<file path="src/rtl/noc_pkg.sv">
// ---------------------------------------------------------------------------
// noc_pkg: shared router definitions.
//   PKT_W, DX_MSB, DX_LSB : packet geometry (dx is a signed 4-bit hop count)
//   pkt_t                 : packet word
//   src_e                 : egress arbitration source (local / through)
//   dx_of()               : extract signed dx field
//   hop_dec()             : return packet with dx decremented by one hop
// ---------------------------------------------------------------------------
package noc_pkg;

    localparam int PKT_W  = 16;
    localparam int DX_MSB = 15;
    localparam int DX_LSB = 12;

    typedef logic [PKT_W-1:0] pkt_t;

    typedef enum logic {
        SRC_LOC  = 1'b0,
        SRC_THRU = 1'b1
    } src_e;

    function automatic logic signed [3:0] dx_of(input pkt_t pkt);
        return signed'(pkt[DX_MSB:DX_LSB]);
    endfunction

    // dx=+1 becomes 0 so the next router ejects the packet locally
    function automatic pkt_t hop_dec(input pkt_t pkt);
        pkt_t res;
        res                = pkt;
        res[DX_MSB:DX_LSB] = pkt[DX_MSB:DX_LSB] - 4'd1;
        return res;
    endfunction

endpackage

</file>
<file path="src/rtl/east_out_port_if.sv">
// ---------------------------------------------------------------------------
// east_out_port_if: one valid/ready packet stream.
//   packet : W-bit packet
//   valid  : packet valid this cycle
//   ready  : receiver can take the packet
// Modports: master (drives packet/valid), slave (drives ready).
// ---------------------------------------------------------------------------
interface east_out_port_if
    import noc_pkg::*;
#(
    parameter int W = PKT_W
);
    logic [W-1:0] packet;
    logic         valid;
    logic         ready;

    modport master (output packet, output valid, input  ready);
    modport slave  (input  packet, input  valid, output ready);

endinterface

</file>
<file path="src/rtl/pkt_fifo.sv">
// ---------------------------------------------------------------------------
// pkt_fifo: circular packet FIFO with extra-bit pointers.
//   clk, rst : clock, synchronous active-high reset
//   push     : write din (ignored when full)
//   pop      : drop head (ignored when empty)
//   din      : packet in
//   full     : no free entry
//   empty    : no stored entry
//   head     : oldest stored packet
// ---------------------------------------------------------------------------
module pkt_fifo
    import noc_pkg::*;
#(
    parameter int W     = PKT_W,
    parameter int DEPTH = 4
) (
    input  logic         clk,
    input  logic         rst,
    input  logic         push,
    input  logic         pop,
    input  logic [W-1:0] din,
    output logic         full,
    output logic         empty,
    output logic [W-1:0] head
);

    localparam int AW = $clog2(DEPTH);

    logic [W-1:0] mem_r [DEPTH];
    logic [AW:0]  wr_ptr_r;
    logic [AW:0]  rd_ptr_r;
    logic         do_push_s;
    logic         do_pop_s;

    // Pointer MSBs differ only when the writer has lapped the reader
    assign full      = (wr_ptr_r[AW] != rd_ptr_r[AW]) && (wr_ptr_r[AW-1:0] == rd_ptr_r[AW-1:0]);
    assign empty     = (wr_ptr_r == rd_ptr_r);
    assign head      = mem_r[rd_ptr_r[AW-1:0]];
    assign do_push_s = push && !full;
    assign do_pop_s  = pop && !empty;

    // Read/write pointer registers
    always_ff @(posedge clk) begin
        if (rst) begin
            wr_ptr_r <= '0;
            rd_ptr_r <= '0;
        end else begin
            if (do_push_s) begin
                wr_ptr_r <= wr_ptr_r + (AW+1)'(1);
            end
            if (do_pop_s) begin
                rd_ptr_r <= rd_ptr_r + (AW+1)'(1);
            end
        end
    end

    // Storage array; contents are don't-care while the pointers mark them empty
    always_ff @(posedge clk) begin
        if (do_push_s) begin
            mem_r[wr_ptr_r[AW-1:0]] <= din;
        end
    end

endmodule

</file>
<file path="src/rtl/east_out_port.sv">
// ---------------------------------------------------------------------------
// east_out_port: east egress stage. Buffers local-injected and through
// traffic in two FIFOs, round-robin arbitrates between them and holds the
// winner in a registered valid/ready output.
//   clk, rst : clock, synchronous active-high reset
//   loc      : slave stream from local router (no backpressure upstream)
//   thru     : slave stream from west input port (no backpressure upstream)
//   out      : master stream to the east link
//   drop_cnt : saturating count of dropped packets
// Build option HOP_DEC_EN: decrement dx on output and drop packets with
// dx<=0 on input; otherwise packets pass bit-exact.
// ---------------------------------------------------------------------------
module east_out_port
    import noc_pkg::*;
#(
    parameter int W     = PKT_W,
    parameter int DEPTH = 4,
    parameter int CNT_W = 8
) (
    input  logic                clk,
    input  logic                rst,
    east_out_port_if.slave      loc,
    east_out_port_if.slave      thru,
    east_out_port_if.master     out,
    output logic [CNT_W-1:0]    drop_cnt
);

    localparam logic [CNT_W-1:0] DROP_MAX = {CNT_W{1'b1}};

    logic         loc_full_s,  loc_empty_s,  loc_push_s,  loc_pop_s,  loc_legal_s,  loc_drop_s;
    logic         thru_full_s, thru_empty_s, thru_push_s, thru_pop_s, thru_legal_s, thru_drop_s;
    logic [W-1:0] loc_head_s, thru_head_s, sel_pkt_s;
    logic         load_s, grant_loc_s;
    logic [CNT_W:0]   drop_sum_s;
    logic [CNT_W-1:0] drop_nxt_s;

    src_e         rr_r;
    logic         out_valid_r;
    logic [W-1:0] out_packet_r;
    logic [CNT_W-1:0] drop_cnt_r;

`ifdef HOP_DEC_EN
    assign loc_legal_s  = (dx_of(loc.packet)  > 4'sd0);
    assign thru_legal_s = (dx_of(thru.packet) > 4'sd0);
`else
    assign loc_legal_s  = 1'b1;
    assign thru_legal_s = 1'b1;
`endif

    // ready is from registered FIFO state, so a same-cycle pop never frees room
    assign loc.ready   = !loc_full_s;
    assign thru.ready  = !thru_full_s;
    assign loc_push_s  = loc.valid  && loc_legal_s  && !loc_full_s;
    assign thru_push_s = thru.valid && thru_legal_s && !thru_full_s;
    assign loc_drop_s  = loc.valid  && !(loc_legal_s  && !loc_full_s);
    assign thru_drop_s = thru.valid && !(thru_legal_s && !thru_full_s);

    pkt_fifo #(.W(W), .DEPTH(DEPTH)) u_loc_fifo (
        .clk   (clk),
        .rst   (rst),
        .push  (loc_push_s),
        .pop   (loc_pop_s),
        .din   (loc.packet),
        .full  (loc_full_s),
        .empty (loc_empty_s),
        .head  (loc_head_s)
    );

    pkt_fifo #(.W(W), .DEPTH(DEPTH)) u_thru_fifo (
        .clk   (clk),
        .rst   (rst),
        .push  (thru_push_s),
        .pop   (thru_pop_s),
        .din   (thru.packet),
        .full  (thru_full_s),
        .empty (thru_empty_s),
        .head  (thru_head_s)
    );

    // Arbitration: rr_r names the source favoured when both FIFOs hold data
    always_comb begin
        load_s      = 1'b0;
        grant_loc_s = 1'b0;
        if (!out_valid_r || out.ready) begin
            load_s = !loc_empty_s || !thru_empty_s;
        end else begin
            load_s = 1'b0;
        end
        if (!loc_empty_s && !thru_empty_s) begin
            case (rr_r)
                SRC_LOC:  grant_loc_s = 1'b1;
                SRC_THRU: grant_loc_s = 1'b0;
                default:  grant_loc_s = 1'b1;
            endcase
        end else begin
            grant_loc_s = !loc_empty_s;
        end
    end

    assign loc_pop_s  = load_s && grant_loc_s;
    assign thru_pop_s = load_s && !grant_loc_s;

`ifdef HOP_DEC_EN
    assign sel_pkt_s = hop_dec(grant_loc_s ? loc_head_s : thru_head_s);
`else
    assign sel_pkt_s = grant_loc_s ? loc_head_s : thru_head_s;
`endif

    // Drop counter next value; inc is at most 2 so overflow shows in the carry bit
    always_comb begin
        drop_sum_s = {1'b0, drop_cnt_r}
                   + (CNT_W+1)'(loc_drop_s)
                   + (CNT_W+1)'(thru_drop_s);
        if (drop_sum_s[CNT_W]) begin
            drop_nxt_s = DROP_MAX;
        end else begin
            drop_nxt_s = drop_sum_s[CNT_W-1:0];
        end
    end

    // Output register, round-robin pointer and drop counter
    always_ff @(posedge clk) begin
        if (rst) begin
            out_valid_r  <= 1'b0;
            out_packet_r <= '0;
            rr_r         <= SRC_LOC;
            drop_cnt_r   <= '0;
        end else begin
            if (load_s) begin
                out_valid_r  <= 1'b1;
                out_packet_r <= sel_pkt_s;
                rr_r         <= grant_loc_s ? SRC_THRU : SRC_LOC;
            end else if (out.ready) begin
                out_valid_r  <= 1'b0;
            end
            drop_cnt_r <= drop_nxt_s;
        end
    end

    assign out.valid  = out_valid_r;
    assign out.packet = out_packet_r;
    assign drop_cnt   = drop_cnt_r;

endmodule
</file>
<file path="src/flat_wrapper.sv">
// flat-port wrapper written by rule: the top's interface ports become plain ports
module east_out_port_flat import noc_pkg::*;
#(
    parameter int W     = PKT_W,
    parameter int DEPTH = 4,
    parameter int CNT_W = 8
)
  (clk, rst, drop_cnt, loc_packet, loc_valid, loc_ready, thru_packet, thru_valid, thru_ready, out_packet, out_valid, out_ready);
  east_out_port_if #(.W(W)) loc_i ();
  east_out_port_if #(.W(W)) thru_i ();
  east_out_port_if #(.W(W)) out_i ();
  input  logic clk;
  input  logic rst;
  output logic [CNT_W-1:0] drop_cnt;
  input wire logic [$bits(loc_i.packet)-1:0] loc_packet;
  input wire logic [$bits(loc_i.valid)-1:0] loc_valid;
  output wire logic [$bits(loc_i.ready)-1:0] loc_ready;
  input wire logic [$bits(thru_i.packet)-1:0] thru_packet;
  input wire logic [$bits(thru_i.valid)-1:0] thru_valid;
  output wire logic [$bits(thru_i.ready)-1:0] thru_ready;
  output wire logic [$bits(out_i.packet)-1:0] out_packet;
  output wire logic [$bits(out_i.valid)-1:0] out_valid;
  input wire logic [$bits(out_i.ready)-1:0] out_ready;
  assign loc_i.packet = loc_packet;
  assign loc_i.valid = loc_valid;
  assign loc_ready = loc_i.ready;
  assign thru_i.packet = thru_packet;
  assign thru_i.valid = thru_valid;
  assign thru_ready = thru_i.ready;
  assign out_packet = out_i.packet;
  assign out_valid = out_i.valid;
  assign out_i.ready = out_ready;
  east_out_port #(.W(W), .DEPTH(DEPTH), .CNT_W(CNT_W)) u_core (.clk(clk), .rst(rst), .loc(loc_i), .thru(thru_i), .out(out_i), .drop_cnt(drop_cnt));
endmodule
</file>
<file path="config.mk">
export PLATFORM = ihp-sg13g2
export DESIGN_NAME = east_out_port_flat
export DESIGN_NICKNAME = d
export VERILOG_FILES = /design/src/rtl/noc_pkg.sv /design/src/rtl/east_out_port_if.sv /design/src/rtl/pkt_fifo.sv /design/src/rtl/east_out_port.sv /design/src/flat_wrapper.sv
export SDC_FILE = /design/constraint.sdc
export NUM_CORES = 1
export LEC_CHECK = 0
export BUFFER_PORTS_ARGS = -buffer_cell sg13g2_buf_2
export CAP_MARGIN = 20
export CORE_MARGIN = 20
export CORE_UTILIZATION = 55
export CTS_BUF_LIST = sg13g2_buf_4 sg13g2_buf_8
export CTS_CLUSTER_SIZE = 7
export DETAILED_ROUTE_END_ITERATION = 12
export PLACE_DENSITY = 0.8
export SLEW_MARGIN = 15
export SYNTH_ARGS = -nofsm -noshare
export SYNTH_HDL_FRONTEND = slang
export SYNTH_SLANG_ARGS = --single-unit
</file>
<file path="constraint.sdc">
create_clock -name clk -period 1.2 [get_ports clk]
set_input_delay 0.06 -clock clk [delete_from_list [all_inputs] [get_ports clk]]
set_output_delay 0.06 -clock clk [all_outputs]
set_load 0.005 [all_outputs]
</file>
==> metrics.md, run 1 <==
| Metric | Value |
|---|---|
| Status | `finished, violations left` |
| Violated checks | `fanout limit, setup timing` |
| Worst EP required | `1.38 ns` |
| Pleak | `591.5 nW` |
| Share of cells above drive strength 1 | `0.2002` |
| Worst hold path depth | `3` |
| Worst r2r dst | `u_core.u_loc_fifo.mem_r[1][2]` |
| Clock Sinks | `170` |
| Die Ht | `202.2 um` |
| Vias in the first global route | `5865` |
| Simple-Gate Fraction of Synth Area | `0.06031` |
| Mapped Cells | `555` |
| PortBufs | `63` |
| CP max stage delay | `0.19 ns` |
| Initial DRC count | `206` |
| Crit-path max FO | `8` |
| Worst Path Arrival | `1.48 ns` |
| CTS tree | `built` |
| HP Start | `rst` |
| Max transition margin | `0.8840` |
| Final Hold Viols | `0` |
| Nets | `988` |
| Root Driver | `buf_8` |
| Vias per inst | `5.700` |
| Post-synth top area cell | `dfrbpq_1` |
| DRT antenna net count | `0` |
| Reg2reg start | `u_core.u_loc_fifo.wr_ptr_r[1]` |
| Xor/xnor share of the synthesized area | `0.02207` |
| Rows | `42` |
| Later-pin clock latency in the skew report | `0.31 ns` |
| Hold WS | `0.05757 ns` |
| Final instance area | `18800 um2` |
| Synth top area cells | `dfrbpq_1 (58%), mux2_1 (16%), mux4_1 (8.4%)` |
| Max-fanout violation count | `1` |
| Hold Path Sink | `u_core.drop_cnt[5]` |
| WL final | `26190 um` |
| Final period demand of the worst path | `1.299 ns` |
| FMAX | `769.8 MHz` |
| Detailed placer's ending HPWL | `18240 um` |
| Post-route setup slack | `-0.09896 ns` |
| Max rail drop VDD | `0.01788 V` |
| First-pass GRT wire length | `39820 um` |
| Antenna violations before repair | `0` |
| Main combinational cell family by area after synthesis | `multiplexers` |
| Cell variety after synth | `34` |
| I/O Pins | `64` |
| Compound-Gate Fraction of Synth Area | `0.04096` |
| Synth top area share | `0.5755` |
| Yosys warns | `1` |
| H-tree depth | `5` |
| Critical Path Source | `u_core.u_loc_fifo.wr_ptr_r[1]` |
| Via count | `5466` |
| Min-Delay Path Class | `in2reg` |
| # Taps | `0` |
| Critical path capture point type | `register` |
| Dominant synthesized flop cell | `dfrbpq_1` |
| CP Cell Sequence | `xnor2_1 -> buf_1 -> nand3_1 -> buf_1 -> nand3_1 -> or2_2 -> buf_8 -> mux2_1` |
| Pre-Repair DR Iteration Count | `4` |
| Area of the core | `25680 um2` |
| Final setup fails | `77` |
| Unrepaired setup endpoints after global routing | `true` |
| FF-to-FF setup slack | `-0.1 ns` |
| Worst Skew | `0.009309 ns` |
| Maxcap violations | `0` |
| Slowest CP cell | `dfrbpq_2` |
| Antenna Diode Count | `0` |
| Critical path's top delay family | `simple AND/OR/NAND/NOR gates` |
| Worst slew pin tran | `0.2909 ns` |
| GPL Wtd Cong | `0.5246` |
| Layout area overhead | `29.90%` |
| Critical path launch point type | `register` |
| Gr usage total | `0.08372` |
| Initial Util | `0.5635` |
| Critical Setup Path Class | `reg2reg` |
| WL per Instance | `27.31 um` |
| Post-synthesis sequential area ratio | `0.5755` |
| Fillers | `1005` |
| Residual DRC | `0` |
| Die Wd | `202.2 um` |
| Tcrit/Tclk final | `1.082` |
| CTS Buf Count | `49` |
| Die Area | `40890 um2` |
| Bufs and invs on worst path | `3` |
| DP Area | `16460 um2` |
| Largest net degree at the start of global routing | `17` |
| FF-to-FF path depth | `8` |
| Clock buffer depth | `3` |
| Max-slew violations | `0` |
| Syn Area/Cell | `26.08 um2` |
| Clock Pin Slew Worst Setup and Hold Paths | `0.03 ns` |
| Pwr Density | `1025 nW/um2` |
| Cell area after synthesis | `14470 um2` |
| Multiplexer share of the synthesized area | `0.2460` |
| #FFs+latches synth | `170` |
| Global route overflow | `0` |
==> sequential cells by signal (all words and copies together) (netlist names), named ones only <==
signal / flops
u_core.u_loc_fifo.mem_r: 64
u_core.u_thru_fifo.mem_r: 64
u_core.out.packet: 16
u_core.drop_cnt: 8
u_core.u_loc_fifo.rd_ptr_r: 3
u_core.u_loc_fifo.wr_ptr_r: 3
u_core.u_thru_fifo.rd_ptr_r: 3
u_core.u_thru_fifo.wr_ptr_r: 3
u_core.out.valid: 1
u_core.rr_r: 1
==> cell usage after synthesis (all sizes together), types with 4 or more instances <==
library cell	n
a21oi	9
a221oi	10
a22oi	16
and2	5
and3	4
buf	48
dfrbpq	170
inv	9
mux2	129
mux4	32
nand2	7
nand2b	5
nand3	11
nand3b	17
nand4	9
nor2	16
nor3	6
o21ai	20
xnor2	15
xor2	7
==> worst register-to-register path: cells and delay by family (launching register included) <==
kind	cells	stage delay [ns]
simple gates	3	0.35
xor+xnor	1	0.14
buf+inv	3	0.33
flops	1	0.19
mux	1	0.16
==> layer usage <==
metal / vias up / GRT usage / routed length [um]
Metal5: - / 0 / 43
Metal4: 5 / 0.002253 / 673
Metal3: 94 / 0.1275 / 10890
Metal2: 2526 / 0.2153 / 14590
Metal1: 2841 / - / -
==> cell families (layout without fill, tap and decap cells) <==
family                 Yosys count  after routing
AND/OR/NAND/NOR                 88             88
XOR/XNOR                        22             22
buffers and inverters           58            293
AO/OA/AOI/OAI                   55             55
multiplexers                   161            161
other                            1            170
flip-flops                     170            170
==> worst max path at each step <==
stage,end,slack (ns),cells after the start
floorplan,u_core.drop_cnt[6],0.01,7
global placement,u_core.drop_cnt[6],-0.09,6
detailed placement,u_core.drop_cnt[2],-0.14,7
CTS,u_core.drop_cnt[2],-0.03,8
global route,u_core.u_loc_fifo.mem_r[1][2],-0.19,8
finish,u_core.u_loc_fifo.mem_r[1][2],-0.1,8
==> what timing repair did <==
item                                    4_1_cts  5_1_grt
gates cloned                                  0        0
pin swaps                                    27       29
endpoints found under the hold margin       128        0
gates resized for setup                      20       34
setup buffers                                24       26
hold buffers                                 32        0
endpoints found under the setup margin       89      147
==> metrics by stage <==
stage / power, mW / std cells / setup slack, ns / util / setup TNS (ns)
final: 19.28 / 959 / -0.09896 / 0.7320 / -4.747
after detailed placement: 14.10 / 823 / -0.1419 / 0.6409 / -2.567
after floorplan: 13.11 / 724 / 0.01009 / - / 0
after global routing: 19.95 / 959 / -0.1864 / 0.7320 / -12.79
after global placement: 13.94 / 823 / -0.08771 / 0.6409 / -0.3784
after CTS: 19.11 / 937 / -0.02696 / 0.7189 / -0.1285
==> cells in the final DEF, fill, tap and decap left out, types with 2 or more instances in the layout <==
| master | instances |
|---|---|
| nand2_1 | 6 |
| mux2_1 | 129 |
| nor3_1 | 4 |
| dlygate4sd3_1 | 32 |
| o21ai_1 | 20 |
| buf_8 | 72 |
| buf_4 | 5 |
| and3_1 | 4 |
| dfrbpq_1 | 161 |
| mux4_1 | 32 |
| a21oi_1 | 7 |
| tiehi | 170 |
| buf_1 | 72 |
| nand3_1 | 11 |
| nor2_2 | 3 |
| a221oi_1 | 10 |
| xnor2_1 | 15 |
| nand3b_1 | 17 |
| nand2b_1 | 3 |
| nor3_2 | 2 |
| nand2b_2 | 2 |
| nand4_1 | 9 |
| a22oi_1 | 16 |
| inv_1 | 19 |
| nor2_1 | 13 |
| nor2b_1 | 2 |
| dfrbpq_2 | 9 |
| buf_2 | 91 |
| and2_1 | 5 |
| or2_1 | 2 |
| xor2_1 | 7 |
| buf_16 | 2 |
| a21oi_2 | 2 |
==> power by group <==
| group | total, mW | switching, mW | internal [mW] |
|---|---|---|---|
| combinational | 3.93 | 1.60 | 2.33 |
| clock | 4.70 | 1.69 | 3.01 |
| sequential | 10.6 | 0.671 | 9.98 |
| total | 19.3 | 3.96 | 15.3 |
==> area by class of cell <==
| class | instances | area (um2) | share of cell area |
|---|---|---|---|
| clock buffer | 49 | 1156 | 0.06148 |
| clock inverter | 10 | 54.43 | 0.002895 |
| inverter | 9 | 48.99 | 0.002606 |
| multi-input combinational | 326 | 5385 | 0.2865 |
| sequential | 170 | 8344 | 0.4439 |
| tie | 170 | 1234 | 0.06563 |
| timing repair buffer | 225 | 2576 | 0.1371 |
Note: power is estimated with default switching activity, not from simulation.
==> run 2, diff against run 1 <==
--- a/config.mk
+++ b/config.mk
@@ -7,13 +7,14 @@
 export LEC_CHECK = 0
 export BUFFER_PORTS_ARGS = -buffer_cell sg13g2_buf_2
 export CAP_MARGIN = 20
+export CORE_ASPECT_RATIO = 1.5
 export CORE_MARGIN = 20
 export CORE_UTILIZATION = 55
 export CTS_BUF_LIST = sg13g2_buf_4 sg13g2_buf_8
 export CTS_CLUSTER_SIZE = 7
 export DETAILED_ROUTE_END_ITERATION = 12
 export PLACE_DENSITY = 0.8
-export SLEW_MARGIN = 15
+export SLEW_MARGIN = 40
 export SYNTH_ARGS = -nofsm -noshare
 export SYNTH_HDL_FRONTEND = slang
 export SYNTH_SLANG_ARGS = --single-unit
==> metrics.md, run 2 (synthesized netlist as in run 1, its figures left out) <==
| Metric | Value |
|---|---|
| Status | `finished, violations left` |
| Violated checks | `fanout limit, setup timing` |
| Root Driver | `buf_8` |
| Final period demand of the worst path | `1.261 ns (-0.03828 ns)` |
| Residual DRC | `0 (unchanged)` |
| Later-pin clock latency in the skew report | `0.30 ns (about the same)` |
| Die Ht | `238.7 um (+18%)` |
| Worst EP required | `1.36 ns (-0.02 ns)` |
| Antenna violations before repair | `0 (unchanged)` |
| Clock Sinks | `170 (unchanged)` |
| Clock buffer depth | `3 (unchanged)` |
| Metal3 Use GR | `0.1217 (-0.005779)` |
| Final Util | `0.7348 (+0.002740)` |
| Clock Pin Slew Worst Setup and Hold Paths | `0.03 ns (about the same)` |
| Via count | `5407 (-1.1%)` |
| Max transition margin | `0.9077 (+0.02371)` |
| Rows | `51 (+21%)` |
| CTS tree | `built` |
| H-tree depth | `5 (unchanged)` |
| Critical path capture point type | `register` |
| Crit-path max FO | `8 (unchanged)` |
| Die Area | `41160 um2 (+0.65%)` |
| Detailed placer's ending HPWL | `18610 um (+2.1%)` |
| FMAX | `793.2 MHz (+3.0%)` |
| Antenna Diode Count | `0 (unchanged)` |
| Largest net degree at the start of global routing | `17 (unchanged)` |
| Gr usage total | `0.08341 (-0.0003135)` |
| Max rail drop VDD | `0.01552 V (-13%)` |
| Fillers | `980 (-2.5%)` |
| # Taps | `0 (unchanged)` |
| Max-fanout violation count | `1 (unchanged)` |
| Most common cell after layout, fill and taps aside | `tiehi` |
| Total power | `19.08 mW (-1.0%)` |
| Most frequent cells in the layout | `tiehi (170), dfrbpq_1 (161), mux2_1 (129)` |
| Unrepaired setup endpoints after global routing | `true` |
| Multi-input logic area | `5389 um2 (about the same)` |
| Initial DRC count | `293 (+42%)` |
| Metal4 usage | `0.0002135 (-0.002039)` |
| Final Hold Viols | `0 (unchanged)` |
| Vias per inst | `5.704 (about the same)` |
| WL per Instance | `27.63 um (+1.2%)` |
| Sequential Area | `8344 um2 (unchanged)` |
| Global route overflow | `0 (unchanged)` |
| Maxcap violations | `0 (unchanged)` |
| Worst slew pin tran | `0.2315 ns (-0.05944 ns)` |
| Final setup fails | `59 (-23%)` |
| Vias in the first global route | `5708 (-2.7%)` |
| PortBufs | `63 (unchanged)` |
| Pre-Repair DR Iteration Count | `4 (unchanged)` |
| Die Wd | `172.4 um (-15%)` |
| I/O Pins | `64 (unchanged)` |
| Critical Setup Path Class | `reg2reg` |
| FF-to-FF setup slack | `-0.06 ns (+0.04 ns)` |
| Max-slew violations | `0 (unchanged)` |
| Initial Util | `0.5687 (+0.005183)` |
| DRT antenna net count | `0 (unchanged)` |
| Worst Skew | `0.007730 ns (-0.001579 ns)` |
| Pleak | `582.9 nW (-1.5%)` |
| Layout area overhead | `29.20%` |
| Min-Delay Path Class | `in2reg` |
| Critical path launch point type | `register` |
| First-pass GRT wire length | `39180 um (-1.6%)` |
| Metal2 global-route usage | `0.2208 (+0.005455)` |
| Pwr Density | `1020 nW/um2 (-0.51%)` |
| Nets | `977 (-1.1%)` |
| Share of cells above drive strength 1 | `0.2036 (+0.003378)` |
| Post-route setup slack | `-0.06068 ns (+0.03828 ns)` |
| CTS Buf Count | `49 (unchanged)` |
| Tcrit/Tclk final | `1.051 (-0.03190)` |
| WL final | `26190 um (unchanged)` |
| Area of the core | `25450 um2 (-0.91%)` |
| Worst Path Arrival | `1.43 ns (-0.05 ns)` |
| GRT busiest layer | `Metal2` |
| GPL Wtd Cong | `0.5084 (-3.1%)` |
## run 2: changes by cell type in the layout (fill, tap and decap cells not counted), moves of 2 or more
cell | previous run | this run
nor2_1 | 13 | 15
buf_2 | 91 | 88
buf_8 | 72 | 69
nor2_2 | 3 | 1
buf_1 | 72 | 59
buf_4 | 5 | 13
## run 2: worst paths after layout
| check | from | end | depth (start not counted) |
|---|---|---|---|
| setup / recovery | u_core.u_thru_fifo.wr_ptr_r[0] | u_core.out.packet[3] | 7 |
| hold / removal | thru_valid | u_core.u_thru_fifo.wr_ptr_r[0] | 4 |
| setup reg to reg | u_core.u_thru_fifo.wr_ptr_r[0] | u_core.out.packet[3] | 7 |
| hold reg to reg | u_core.out.packet[0] | u_core.out.packet[0] | 2 |
## run 2: worst max-delay path, stage by stage (launching register included)
cell,delay (ns)
dfrbpq_2,0.20
xnor2_1,0.13
nand3_1,0.13
buf_4,0.12
o21ai_1,0.18
buf_2,0.18
nand3b_1,0.12
o21ai_1,0.06
## run 2: repair_timing
item | 4_1_cts | 5_1_grt
endpoints found under the setup margin | 131 | 152
pin swaps | 13 | 27
setup buffers | 11 | 28
hold buffers | 33 | 0
resized for setup | 14 | 35
hold endpoints to repair | 131 | 0
## run 2: stage by stage
stage / setup slack (ns) / cells / setup TNS [ns] / hold WS, ns / cell area, um2
2_1_floorplan: 0.01009 / 724 / 0 / 0.1891 / 15700
3_3_place_gp: -0.04490 / 818 / -0.5740 / 0.2579 / 16370
3_5_place_dp: -0.09344 / 818 / -4.609 / 0.2600 / 16370
4_1_cts: -0.01419 / 921 / -0.05049 / 0.04080 / 18280
5_1_grt: -0.1698 / 948 / -8.158 / 0.07775 / 18700
6_report: -0.06068 / 948 / -0.8823 / 0.09306 / 18700
## run 2: area by class of cell
| class | count | area share |
|---|---|---|
| Timing Repair Buffer | 214 | 0.1322 |
| Tie cell | 170 | 0.06599 |
| Sequential cell | 170 | 0.4463 |
| Inverter | 9 | 0.002620 |
| Clock inverter | 10 | 0.002911 |
| Clock buffer | 49 | 0.06181 |
| Multi-Input combinational cell | 326 | 0.2882 |
## run 2: routing by layer
layer,vias up,wire length (um),share of wire
Metal4,0,674,0.026
Metal1,2815,-,-
Metal5,-,0,0
Metal2,2487,15210,0.58
Metal3,105,10300,0.39
## run 2: power by group
group | internal (mW) | switching [mW]
Sequential | 9.98 | 0.649
Clock | 3.01 | 1.67
Combinational | 2.19 | 1.58
